===== config.mk =====
export PLATFORM = asap7
export DESIGN_NAME = tile_xfer_sched
export DESIGN_NICKNAME = d
export VERILOG_FILES = /design/src/rtl/tile_xfer_sched.sv
export SDC_FILE = /design/constraint.sdc
export NUM_CORES = 1
export LEC_CHECK = 0
export ABC_AREA = 1
export BUFFER_PORTS_ARGS = -buffer_cell BUFx2_ASAP7_75t_R
export CAP_MARGIN = 20
export CORE_AREA = 1 1 13.1 13.3
export CORNER = BC
export DETAILED_ROUTE_END_ITERATION = 16
export DIE_AREA = 0 0 14.1 14.3
export PLACE_DENSITY = 0.81
export SETUP_SLACK_MARGIN = 40.0
export SYNTH_ARGS = -nofsm -noshare
export SYNTH_HDL_FRONTEND = slang
export SYNTH_SLANG_ARGS = --single-unit

===== constraint.sdc =====
# times in ps, capacitances in fF
create_clock -name clk -period 254 [get_ports clk]
set_clock_uncertainty 20 [all_clocks]
set_input_delay 12.7 -clock clk [delete_from_list [all_inputs] [get_ports clk]]
set_output_delay 12.7 -clock clk [all_outputs]
set_load 1 [all_outputs]

===== src/rtl/tile_xfer_sched.sv =====
// Tile transfer scheduler: splits a DATA_SIZE-word task into TILE_SIZE-word
// tiles and sequences one load/store handshake pair per tile.
module tile_xfer_sched #(
  parameter int AW        = 12,
  parameter int DW        = 32,
  parameter int DATA_SIZE = 1024,
  parameter int TILE_SIZE = 128
) (
  input  logic          clk,
  input  logic          rst,
  input  logic          config_done,
  input  logic [DW-1:0] param_raddr,
  input  logic [DW-1:0] param_waddr,
  output logic          load_data_start,
  input  logic          load_data_done,
  output logic          store_data_start,
  input  logic          store_data_done,
  output logic [DW-1:0] tile_raddr,
  output logic [DW-1:0] tile_waddr,
  output logic [AW-1:0] tile_len,
  output logic [15:0]   tile_idx,
  output logic          busy,
  output logic          task_done,
  output logic [2:0]    fsm_state
);

  localparam int NTILE    = (DATA_SIZE + TILE_SIZE - 1) / TILE_SIZE;
  localparam int LAST_LEN = DATA_SIZE - (NTILE - 1) * TILE_SIZE;

  localparam logic [15:0]   LAST_IDX = 16'(NTILE - 1);
  localparam logic [AW-1:0] FULL_LEN = AW'(TILE_SIZE);
  localparam logic [AW-1:0] TAIL_LEN = AW'(LAST_LEN);
  localparam logic [DW-1:0] STEP     = DW'(TILE_SIZE * (DW / 8));

  // Handshakes: each *_start is a one-cycle request; the matching *_done
  // pulse is honoured only in the corresponding *_WAIT state, never buffered.
  typedef enum logic [2:0] {
    S_IDLE       = 3'd0,
    S_LOAD       = 3'd1,
    S_LOAD_WAIT  = 3'd2,
    S_STORE      = 3'd3,
    S_STORE_WAIT = 3'd4,
    S_NEXT       = 3'd5,
    S_DONE       = 3'd6
  } state_t;

  state_t state, state_d;

  assign fsm_state = state;

  always_ff @(posedge clk) begin
    if (rst) state <= S_IDLE;
    else     state <= state_d;
  end

  always_comb begin
    state_d = state;
    unique case (state)
      S_IDLE:       if (config_done) state_d = S_LOAD;
      S_LOAD:       state_d = S_LOAD_WAIT;
      S_LOAD_WAIT:  if (load_data_done) state_d = S_STORE;
      S_STORE:      state_d = S_STORE_WAIT;
      S_STORE_WAIT: if (store_data_done)
                      state_d = (tile_idx == LAST_IDX) ? S_DONE : S_NEXT;
      S_NEXT:       state_d = S_LOAD;
      S_DONE:       state_d = S_IDLE;
      default:      state_d = S_IDLE;
    endcase
  end

  // Pulses are registered from the next state so they line up with the state.
  always_ff @(posedge clk) begin
    if (rst) begin
      load_data_start  <= 1'b0;
      store_data_start <= 1'b0;
      busy             <= 1'b0;
      task_done        <= 1'b0;
      tile_idx         <= '0;
      tile_len         <= '0;
      tile_raddr       <= '0;
      tile_waddr       <= '0;
    end else begin
      load_data_start  <= (state_d == S_LOAD);
      store_data_start <= (state_d == S_STORE);
      busy             <= (state_d != S_IDLE) && (state_d != S_DONE);
      task_done        <= (state_d == S_DONE);
      if (state == S_IDLE && config_done) begin
        tile_raddr <= param_raddr;
        tile_waddr <= param_waddr;
        tile_idx   <= '0;
        tile_len   <= (NTILE == 1) ? TAIL_LEN : FULL_LEN;
      end else if (state == S_NEXT) begin
        tile_raddr <= tile_raddr + STEP;
        tile_waddr <= tile_waddr + STEP;
        tile_idx   <= tile_idx + 16'd1;
        tile_len   <= ((tile_idx + 16'd1) == LAST_IDX) ? TAIL_LEN : FULL_LEN;
      end
    end
  end

endmodule

===== asap7_excerpts/config.mk =====
# Excerpt of asap7/config.mk
# A value set with ?= is a default, which the design's own settings replace.
export DONT_USE_CELLS          = *x1p*_ASAP7* *xp*_ASAP7*
export DONT_USE_CELLS          += SDF* ICG*
export MIN_ROUTING_LAYER       ?= M2
export MIN_CLK_ROUTING_LAYER   ?= M4
export MAX_ROUTING_LAYER       ?= M7

===== asap7_excerpts/tech.lef =====
# Excerpt of asap7/lef/asap7_tech_1x_201209.lef
LAYER M2
  TYPE ROUTING ;
  DIRECTION HORIZONTAL ;
  WIDTH 0.018 ;
  PITCH 0.045 0.036 ;
END M2
LAYER M3
  TYPE ROUTING ;
  DIRECTION VERTICAL ;
  PITCH 0.036 ;
  WIDTH 0.018 ;
END M3
LAYER M4
  TYPE ROUTING ;
  DIRECTION HORIZONTAL ;
  PITCH 0.048 ;
  WIDTH 0.024 ;
END M4
LAYER M5
  TYPE ROUTING ;
  DIRECTION VERTICAL ;
  PITCH 0.048 ;
  WIDTH 0.024 ;
END M5
LAYER M6
  TYPE ROUTING ;
  DIRECTION HORIZONTAL ;
  PITCH 0.064 ;
  WIDTH 0.032 ;
END M6
LAYER M7
  TYPE ROUTING ;
  DIRECTION VERTICAL ;
  PITCH 0.064 ;
  WIDTH 0.032 ;
  TYPE ROUTING ;
  DIRECTION VERTICAL ;
END M7
# Excerpt of asap7/lef/asap7sc7p5t_28_R_1x_220121a.lef
SITE asap7sc7p5t
  CLASS CORE ;
  SIZE 0.054 BY 0.270 ;
END asap7sc7p5t

===== asap7_excerpts/setRC.tcl =====
# Excerpt of asap7/setRC.tcl
# Resistance in kohm and capacitance in fF, per um of wire. Final timing uses extracted values instead.
set_layer_rc -layer M2 -resistance 4.62311E-02 -capacitance 1.84542E-01
set_layer_rc -layer M3 -resistance 3.63251E-02 -capacitance 1.53955E-01
set_layer_rc -layer M4 -resistance 2.03083E-02 -capacitance 1.89434E-01
set_layer_rc -layer M5 -resistance 1.93005E-02 -capacitance 1.71593E-01
set_layer_rc -layer M6 -resistance 1.18619E-02 -capacitance 1.76146E-01
set_layer_rc -layer M7 -resistance 1.25311E-02 -capacitance 1.47030E-01
set_wire_rc -signal -resistance 3.23151E-02 -capacitance 1.73323E-01
set_wire_rc -clock -resistance 5.13971E-02 -capacitance 1.44549E-01

===== asap7_excerpts/cells.lib =====
/* Excerpt of the cell library that the flow read, with its values unchanged. It holds, for a
   selection of cell families, the type with the most instances after synthesis. Some cells of the
   worst setup path after synthesis are included. Delay tables are given for some arcs of that path,
   cut to the rows and columns near its slews and loads. Units and nominal conditions, the same in
   each file, are given once. Other cells, attributes and tables are omitted. */
/* asap7/lib/NLDM/asap7sc7p5t_AO_RVT_FF_nldm_211120.lib.gz */
library (asap7sc7p5t_AO_RVT_FF_nldm_211120) {
  delay_model : table_lookup;
  capacitive_load_unit (1,ff);
  leakage_power_unit : "1pW";
  time_unit : "1ps";
  voltage_unit : "1V";
  input_threshold_pct_fall : 50;
  input_threshold_pct_rise : 50;
  nom_temperature : 0;
  nom_voltage : 0.77;
  output_threshold_pct_fall : 50;
  output_threshold_pct_rise : 50;
  slew_lower_threshold_pct_fall : 10;
  slew_lower_threshold_pct_rise : 10;
  slew_upper_threshold_pct_fall : 90;
  slew_upper_threshold_pct_rise : 90;
  operating_conditions (PVT_0P77V_0C) {
    process : 1;
    temperature : 0;
    voltage : 0.77;
  }
  cell (AOI21x1_ASAP7_75t_R) {
    area : 0.11664;
    leakage_power () {
      value : 80.7926;
    }
    pin (Y) {
      direction : output;
      function : "(!A1 * !B) + (!A2 * !B)";
    }
    pin (A1) {
      direction : input;
      capacitance : 1.23979;
    }
    pin (A2) {
      direction : input;
      capacitance : 1.08977;
    }
    pin (B) {
      direction : input;
      capacitance : 1.24162;
    }
  }
}
/* asap7/lib/NLDM/asap7sc7p5t_INVBUF_RVT_FF_nldm_220122.lib.gz */
library (asap7sc7p5t_INVBUF_RVT_FF_nldm_211120) {
  lu_table_template (delay_template_7x7_x1) {
    variable_1 : input_net_transition;
    variable_2 : total_output_net_capacitance;
  }
  cell (BUFx6f_ASAP7_75t_R) {
    area : 0.1458;
    pin (Y) {
      direction : output;
      function : "A";
      timing () {
        related_pin : "A";
        timing_sense : positive_unate;
        timing_type : combinational;
        cell_rise (delay_template_7x7_x1) {
          index_1 ("5, 10, 20");
          index_2 ("5.76, 11.52, 23.04");
          values ( \
            "12.8783, 15.8158, 21.211", \
            "14.4453, 17.3573, 22.7503", \
            "17.0001, 19.9247, 25.3504" \
          );
        }
      }
    }
    pin (A) {
      direction : input;
      capacitance : 1.33316;
    }
  }
  cell (INVx1_ASAP7_75t_R) {
    area : 0.04374;
    leakage_power () {
      value : 32.6162;
    }
    pin (Y) {
      direction : output;
      function : "!A";
    }
    pin (A) {
      direction : input;
      capacitance : 0.683716;
    }
  }
  cell (INVx3_ASAP7_75t_R) {
    area : 0.0729;
    pin (Y) {
      direction : output;
      function : "!A";
      timing () {
        related_pin : "A";
        timing_sense : negative_unate;
        timing_type : combinational;
        cell_rise (delay_template_7x7_x1) {
          index_1 ("10, 20, 40, 80");
          index_2 ("2.88, 5.76");
          values ( \
            "7.24391, 9.95335", \
            "9.47072, 13.0249", \
            "12.661, 17.4437", \
            "17.0005, 23.4641" \
          );
        }
      }
    }
    pin (A) {
      direction : input;
      capacitance : 1.95945;
    }
  }
}
/* asap7/lib/NLDM/asap7sc7p5t_OA_RVT_FF_nldm_211120.lib.gz */
library (asap7sc7p5t_OA_RVT_FF_nldm_211120) {
  cell (OA21x2_ASAP7_75t_R) {
    area : 0.10206;
    leakage_power () {
      value : 118.393;
    }
    pin (Y) {
      direction : output;
      function : "(A1 * B) + (A2 * B)";
    }
    pin (A1) {
      direction : input;
      capacitance : 0.618357;
    }
    pin (A2) {
      direction : input;
      capacitance : 0.64849;
    }
    pin (B) {
      direction : input;
      capacitance : 0.636321;
    }
  }
}
/* asap7/lib/NLDM/asap7sc7p5t_SIMPLE_RVT_FF_nldm_211120.lib.gz */
library (asap7sc7p5t_SIMPLE_RVT_FF_nldm_250407) {
  lu_table_template (delay_template_7x7) {
    variable_1 : input_net_transition;
    variable_2 : total_output_net_capacitance;
  }
  cell (AND3x2_ASAP7_75t_R) {
    area : 0.10206;
    pin (Y) {
      direction : output;
      function : "(A * B * C)";
      timing () {
        related_pin : "A";
        timing_sense : positive_unate;
        timing_type : combinational;
        cell_rise (delay_template_7x7) {
          index_1 ("5, 10, 20, 40");
          index_2 ("1.44, 2.88");
          values ( \
            "19.7908, 22.7188", \
            "21.0839, 24.0122", \
            "23.8646, 26.776", \
            "28.2914, 31.2559" \
          );
        }
      }
    }
    pin (A) {
      direction : input;
      capacitance : 0.654126;
    }
    pin (B) {
      direction : input;
      capacitance : 0.612335;
    }
    pin (C) {
      direction : input;
      capacitance : 0.645518;
    }
  }
  cell (AND3x4_ASAP7_75t_R) {
    area : 0.20412;
    pin (Y) {
      direction : output;
      function : "(A * B * C)";
      timing () {
        related_pin : "A";
        timing_sense : positive_unate;
        timing_type : combinational;
        cell_rise (delay_template_7x7) {
          index_1 ("5, 10, 20");
          index_2 ("2.88, 5.76");
          values ( \
            "18.9065, 21.8589", \
            "20.2761, 23.2272", \
            "23.0439, 25.983" \
          );
        }
      }
    }
    pin (A) {
      direction : input;
      capacitance : 1.08526;
    }
    pin (B) {
      direction : input;
      capacitance : 1.04071;
    }
    pin (C) {
      direction : input;
      capacitance : 1.07619;
    }
  }
  cell (NAND2x1_ASAP7_75t_R) {
    area : 0.08748;
    cell_leakage_power : 73.0228;
    leakage_power () {
      value : 73.0228;
    }
    pin (Y) {
      direction : output;
      function : "(!A) + (!B)";
      timing () {
        related_pin : "B";
        timing_sense : negative_unate;
        timing_type : combinational;
        cell_rise (delay_template_7x7) {
          index_1 ("10, 20, 40");
          index_2 ("0.72, 1.44, 2.88");
          values ( \
            "7.80387, 9.91639, 13.8902", \
            "10.0462, 12.84, 17.2648", \
            "13.3297, 16.99, 22.7989" \
          );
        }
      }
    }
    pin (A) {
      direction : input;
      capacitance : 1.07898;
    }
    pin (B) {
      direction : input;
      capacitance : 1.08055;
    }
  }
}
/* asap7/lib/NLDM/asap7sc7p5t_SEQ_RVT_FF_nldm_220123.lib */
library (asap7sc7p5t_SEQ_RVT_FF_nldm_220123) {
  lu_table_template (delay_template_7x7) {
    variable_1 : input_net_transition;
    variable_2 : total_output_net_capacitance;
  }
  cell (DFFHQNx1_ASAP7_75t_R) {
    area : 0.2916;
    leakage_power () {
      value : 150.698;
    }
    pin (QN) {
      direction : output;
      function : "IQN";
      timing () {
        related_pin : "CLK";
        timing_sense : non_unate;
        timing_type : rising_edge;
        cell_fall (delay_template_7x7) {
          index_1 ("5, 10");
          index_2 ("2.88, 5.76");
          values ( \
            "41.5655, 50.4255", \
            "43.095, 51.954" \
          );
        }
      }
    }
    pin (CLK) {
      direction : input;
      capacitance : 0.52201;
    }
    pin (D) {
      direction : input;
      capacitance : 0.62135;
    }
    ff (IQN,IQNN) {
      clocked_on : "CLK";
      next_state : "!D";
    }
  }
}

# ---- Word level (Yosys, flattened, before mapping)
# Cells that the tools add are included.
# W data, S select, Z words.
dict set report totals {
  ff_bits 88
  in_bits 69
  output_inout_bits 99
  word_cells 39
}
dict set report classes {
  n_addsub 3
  eq_ne 10
  n_mux 11
  n_reduce_logical 6
}
# op n
set op_table {}
lappend op_table {{$mux W32} 4}
lappend op_table {{$add A32 B10 Y32 const B} 2}
lappend op_table {{$pmux W3 S6} 1}
lappend op_table {{$add A16 B1 Y16 const B} 1}
lappend op_table {{$eq A16 B3 Y1 const B} 1}
lappend op_table {{$mux W8} 2}
lappend op_table {{$eq A3 B2 Y1 const B} 3}
lappend op_table {{$eq A3 B3 Y1 const B} 3}
lappend op_table {{$mux W3} 3}
lappend op_table {{$eq A3 B1 Y1 const B} 2}
lappend op_table {{$logic_not A3 Y1} 1}
lappend op_table {{$ne A3 B3 Y1 const B} 1}
lappend op_table {{$reduce_bool A3 Y1} 1}
lappend op_table {{$logic_and A1 B1 Y1} 2}
lappend op_table {{$mux W2} 1}
lappend op_table {{$reduce_bool A2 Y1} 1}
lappend op_table {{$reduce_or A2 Y1} 1}

# ---- Depth between registers and ports, before layout
dict set report logic_depth {
  word_depth 6
  depth_mapped 10
  depth_no_buf 10
}

# ---- Worst setup path before layout
# Ideal clock, no wire load.
dict set report synth_path {
  path_type {register -> register}
  start {register state[2] (netlist: fsm_state[2])}
  end {register tile_idx[7]}
  setup_ps 15.2
  t_arrival_ps 173.8
  t_required_ps 218.8
  slack_ps 45.0
  stages_incl_launch_ff 9
  n_path_buf 1
  period_less_slack_ps 209.0
  cell_sequence {DFFHQNx1 -> INVx3 -> AND3x1 -> BUFx6f -> AND3x4 -> AND3x4 -> NAND2x2 -> NAND2x1 -> AND3x2}
}
dict set report synth_via {
  elab_chain_len 3
  elab_cells_between_ends 4
  cone_classes {1 x eq/ne; 3 x reduce/logical}
}
# item line
set synth_rtl {}
lappend synth_rtl {{start, declared} 47} ;# state_t state, state_d;
lappend synth_rtl {{start signal, assigned} 53} ;# else state <= state_d;
lappend synth_rtl {{$logic_not A3 Y1} 87} ;# if (state == S_IDLE && config_done) begin
lappend synth_rtl {{$logic_and A1 B1 Y1} 87}
lappend synth_rtl {{$reduce_or A2 Y1 (no line)} n/a}
lappend synth_rtl {{end signal, assigned} 95} ;# tile_idx <= tile_idx + 16'd1;
lappend synth_rtl {{end, declared} 21} ;# output logic [15:0] tile_idx,
# Parallel ways exist; a longest one is shown, timed or not.
# A chain may end at the register's enable or synchronous reset.

# ---- Worst setup path in the final report
dict set report layout_path {
  start {register tile_raddr[9]}
  end {register tile_raddr[29]}
}
dict set report layout_via {
  elab_chain_len 3
}
# item line
set layout_rtl {}
lappend layout_rtl {{start, declared} 18} ;# output logic [DW-1:0] tile_raddr,
lappend layout_rtl {{start signal, assigned} 88} ;# tile_raddr <= param_raddr;
lappend layout_rtl {{start signal, assigned} 93} ;# tile_raddr <= tile_raddr + STEP;
lappend layout_rtl {{$add A32 B10 Y32} 93}
lappend layout_rtl {{$mux W32} 92} ;# end else if (state == S_NEXT) begin
lappend layout_rtl {{$mux W32} 87}
# Every way passes these cells. The select of a mux whose other input is x is not followed.

# ---- Use of the excerpt's cells after synthesis
# cell_type n total_area_um2
set synth_cell_usage {}
lappend synth_cell_usage {INVx1 96 4.199}
lappend synth_cell_usage {DFFHQNx1 88 25.661}
lappend synth_cell_usage {OA21x2 74 7.552}
lappend synth_cell_usage {AOI21x1 43 5.016}
lappend synth_cell_usage {NAND2x1 40 3.499}
lappend synth_cell_usage {AND3x4 3 0.612}
lappend synth_cell_usage {BUFx6f 2 0.292}
lappend synth_cell_usage {AND3x2 2 0.204}
lappend synth_cell_usage {INVx3 1 0.073}
lappend synth_cell_usage {{types not in the excerpt (26)} 291 30.399}
lappend synth_cell_usage {{all cells} 640 77.507}

# ---- Slew, load and delay along the worst setup path after synthesis
# Ideal clock, no wire load.
dict set report synth_launch {
  path_type {register -> register}
  launch_clk_at_ps 0.0
}
# cell_type arc edges input_slew_ps fanout output_load_fF arc_delay_ps t_out_ps
set synth_arcs {}
lappend synth_arcs {DFFHQNx1 {CLK to QN} {rise to fall} 0.0 4 4.21 44.1 44.1}
lappend synth_arcs {INVx3 {A to Y} {fall to rise} 31.0 5 4.02 12.9 57.0}
lappend synth_arcs {AND3x1 {A to Y} {rise to rise} 15.6 1 1.33 21.0 78.0}
lappend synth_arcs {BUFx6f {A to Y} {rise to rise} 13.1 9 8.10 16.4 94.4}
lappend synth_arcs {AND3x4 {A to Y} {rise to rise} 11.6 4 3.40 21.2 115.6}
lappend synth_arcs {AND3x4 {A to Y} {rise to rise} 11.4 3 4.74 22.6 138.2}
lappend synth_arcs {NAND2x2 {B to Y} {rise to fall} 13.5 2 1.68 7.1 145.3}
lappend synth_arcs {NAND2x1 {B to Y} {fall to rise} 11.5 1 0.65 7.9 153.3}
lappend synth_arcs {AND3x2 {A to Y} {rise to rise} 13.9 1 0.62 20.5 173.8}
dict set report synth_path_end {
  t_arrival_ps 173.8
  t_required_ps 218.8
  slack_ps 45.0
}

==> flow_metrics.tcl <==
set metrics [dict create \
    critPathMaxFanout 7 \
    ios 168 \
    htree_num_levels 3 \
    hold_class "primary input to register" \
    period_needed_ps 220 \
    path_clk_slew_ps 19 \
    p_leak_nw 67.8 \
    run_status "finished clean" \
    reg2reg_depth 10 \
    worst_setup_path_end_kind "register" \
    die_h_um 14.3 \
    dr_wl_m4_um 221 \
    slowest_delay_ps 46 \
    power.total_w 0.00141 \
    synth_cell_types 35 \
    powerDensity_nw_per_um2 12600 \
    wire_per_inst_um 1.82 \
    hold_viol 0 \
    ys_ff_latch 88 \
    worstPathArrival_ps 244 \
    cts_buffers 9 \
    crit_required_ps 278 \
    fmax_ghz 4.55 \
    cts_root_buffer "BUFx4" \
    crit_buf_inv 1 \
    cts_tree "built" \
    m2_length_um 667 \
    path_cells "NOR2x1, AND3x4, NAND2x2, NOR2x2, NAND2x2, INVx4, NAND2x2, NOR2x1, OAI21x1, AOI21x1" \
    criticalPathCategory "register to register" \
    route.detailed.drc 0 \
    crit_path_top_delay_cell "DFFHQNx1" \
    synth_comb_area_leader "compound AO/OA/AOI/OAI gates" \
    antenna_left 0 \
    synthCells 640 \
    cp-start-kind "register" \
    cp.depth 10 \
    synthSimpleGateAreaFrac_pct 23.7 \
    drt-pass1-iter-count 4 \
    insertion_delay_ps 49 \
    core_area_um2 146 \
    wl_mm 2.07 \
    maxCapViolCount 0 \
    synth.top_cell.area_share_pct 33.1 \
    portBuffers 156 \
    synth_fa_ha_area_share_pct 0 \
    grt.total_usage_pct 11.8 \
    peakVddDrop_mv 4.68 \
    die_area_um2 202 \
    tns_ps 0 \
    gr-total-overflow 0 \
    highest_layer "M5" \
    layout-drive-gt1-share_pct 56.2 \
    crit_family "simple AND/OR/NAND/NOR gates" \
    synth.cell_area_um2 77.5 \
    synth_xor_area_share_pct 1.45 \
    hpwl_mm 1.33 \
    gp_congestion 0.581 \
    die_x_um 14.1 \
    fill_cells 672 \
    critPathMostFrequentCell "NAND2x2" \
    slew_headroom_pct 73.6 \
    num_vias 7342 \
    yosys_warnings 1 \
    cts_sinks 88 \
    rsz0062_at_grt "true" \
    syn_avg_cell_area_um2 0.121 \
    routed_via_density 6.45 \
    start_util_pct 53.0 \
    finalSetupViolCount 0 \
    diodes 0 \
    cts_buffer_depth 2 \
    synth_area_leaders "DFFHQNx1 (33%), OA21x2 (9.7%), AOI21x1 (6.5%)" \
    drt_iter0_drc 97 \
    yosysSeqAreaShare_pct 33.1 \
    hold_depth 5 \
    drv_slew 0 \
    areaGrowthSynthToFinish_pct 43.9 \
    grt_pass1_wl_mm 3.13 \
    wl_m3_mm 1.07 \
    grt_start_max_net_pins 49 \
    grt_pass1_vias 6950 \
    synth_area_leader_cell "DFFHQNx1" \
    fin_crit_sh_pct 86.6 \
    fin_nets 1113 \
    synth_compound_area_share_pct 30.9 \
    tightest_slew_ps 84.4 \
    rows 45 \
]
-- per-stage QoR --
| stage | utilization (%) | hold WS (ps) | instances | cell area, um2 | worst slack, ps |
|---|---|---|---|---|---|
| floorplan | - | -7.29 | 650 | 77.9 | 45.0 |
| global placement | 61.8 | 6.83 | 872 | 90.4 | 16.9 |
| detailed placement | 61.8 | 7.12 | 872 | 90.4 | 13.2 |
| CTS | 72.9 | -18.1 | 1078 | 107 | 39.4 |
| global route | 76.2 | 0.119 | 1138 | 112 | 28.1 |
| finish | 76.2 | 2.51 | 1138 | 112 | 34.1 |
-- what timing repair did --
item | 4_1_cts | 5_1_grt
cloned | 0 | 0
gates resized for setup | 11 | 9
hold buffers | 181 | 52
hold endpoints to repair | 81 | 50
pin swaps | 6 | 9
setup buffers | 10 | 8
endpoints found under the setup margin | 43 | 27
-- kinds of logic after synthesis --
group | Yosys count
AOI/OAI and AO/OA | 214
xor gates and xnor gates | 7
buffers and inverters | 152
DFF | 88
other | 1
and+or+nand+nor | 178
-- placed cells by master, fill, tap and decap left out, drive strengths merged, types with 16 or more instances in the layout --
| cell type | netlist | final |
|---|---|---|
| AO22 | 16 | 16 |
| OA21 | 74 | 74 |
| NAND2 | 47 | 47 |
| AND2 | 18 | 18 |
| AND3 | 37 | 37 |
| NOR2 | 47 | 47 |
| INV | 112 | 114 |
| OAI21 | 27 | 27 |
| AO21 | 28 | 28 |
| BUF | 40 | 436 |
| DFFHQN | 88 | 88 |
| AOI21 | 43 | 43 |
-- per-layer routing --
metal,vias up,GRT usage [%]
M1,2904,-
M2,3773,23.5
M3,542,25.2
M4,123,3.55
M5,0,4.95
M6,0,0
M7,-,0
-- synthesized netlist by cell type --
| cell | number |
|---|---|
| AND2x2 | 18 |
| AND3x1 | 32 |
| AND3x2 | 2 |
| AND3x4 | 3 |
| AND4x1 | 4 |
| AND4x2 | 1 |
| AND5x1 | 4 |
| AO21x1 | 28 |
| AO221x1 | 2 |
| AO22x1 | 16 |
| AO31x2 | 1 |
| AOI211x1 | 1 |
| AOI21x1 | 43 |
| AOI22x1 | 15 |
| BUFx2 | 32 |
| BUFx3 | 6 |
| BUFx6f | 2 |
| DFFHQNx1 | 88 |
| INVx1 | 96 |
| INVx2 | 14 |
| INVx3 | 1 |
| INVx4 | 1 |
| NAND2x1 | 40 |
| NAND2x2 | 7 |
| NAND3x1 | 11 |
| NOR2x1 | 39 |
| NOR2x2 | 8 |
| NOR3x1 | 7 |
| OA211x2 | 7 |
| OA21x2 | 74 |
| OAI21x1 | 27 |
| OR4x1 | 1 |
| OR4x2 | 1 |
| TIELOx1 | 1 |
| XOR2x2 | 7 |
-- tightest hold or removal path: stages --
cell and delay, ps:
BUFx2 10, BUFx2 12, BUFx2 15, INVx1 15, AND2x2 18
-- registers in the layout, summed over array words and instances, names as in the netlist --
signal,cells
fsm_state,3
tile_waddr,32
busy,1
store_data_start,1
task_done,1
tile_idx,16
load_data_start,1
tile_len,1
tile_raddr,32
-- worst paths after layout --
| check | startpoint | endpoint | slack [ps] |
|---|---|---|---|
| max | tile_raddr[9]$_SDFFE_PP0P_ | tile_raddr[29]$_SDFFE_PP0P_ | 34 |
| min | rst | task_done$_SDFF_PP0_ | 3 |
| min reg2reg | tile_raddr[20]$_SDFFE_PP0P_ | tile_raddr[20]$_SDFFE_PP0P_ | 19 |
| max reg2reg | tile_raddr[9]$_SDFFE_PP0P_ | tile_raddr[29]$_SDFFE_PP0P_ | 34 |
-- area by class of cell --
type                       count  area (um2)  area share, %
clock buffer                  13        1.53           1.37
multi-input combinational    399        44.0           39.5
timing repair buffer         423        31.8           28.5
sequential                    88        25.7           23.0
inverter                     112        5.23           4.69
clock inverter                 2       0.146          0.131
tie                           11       0.481          0.431
tap                           90        2.62           2.35
-- report_power, final --
part / internal [W] / switching [W]
logic: 0.000245 / 0.000219
clock network: 0.000152 / 0.000178
registers: 0.000583 / 0.0000295
(Power assumes the default switching activity.)
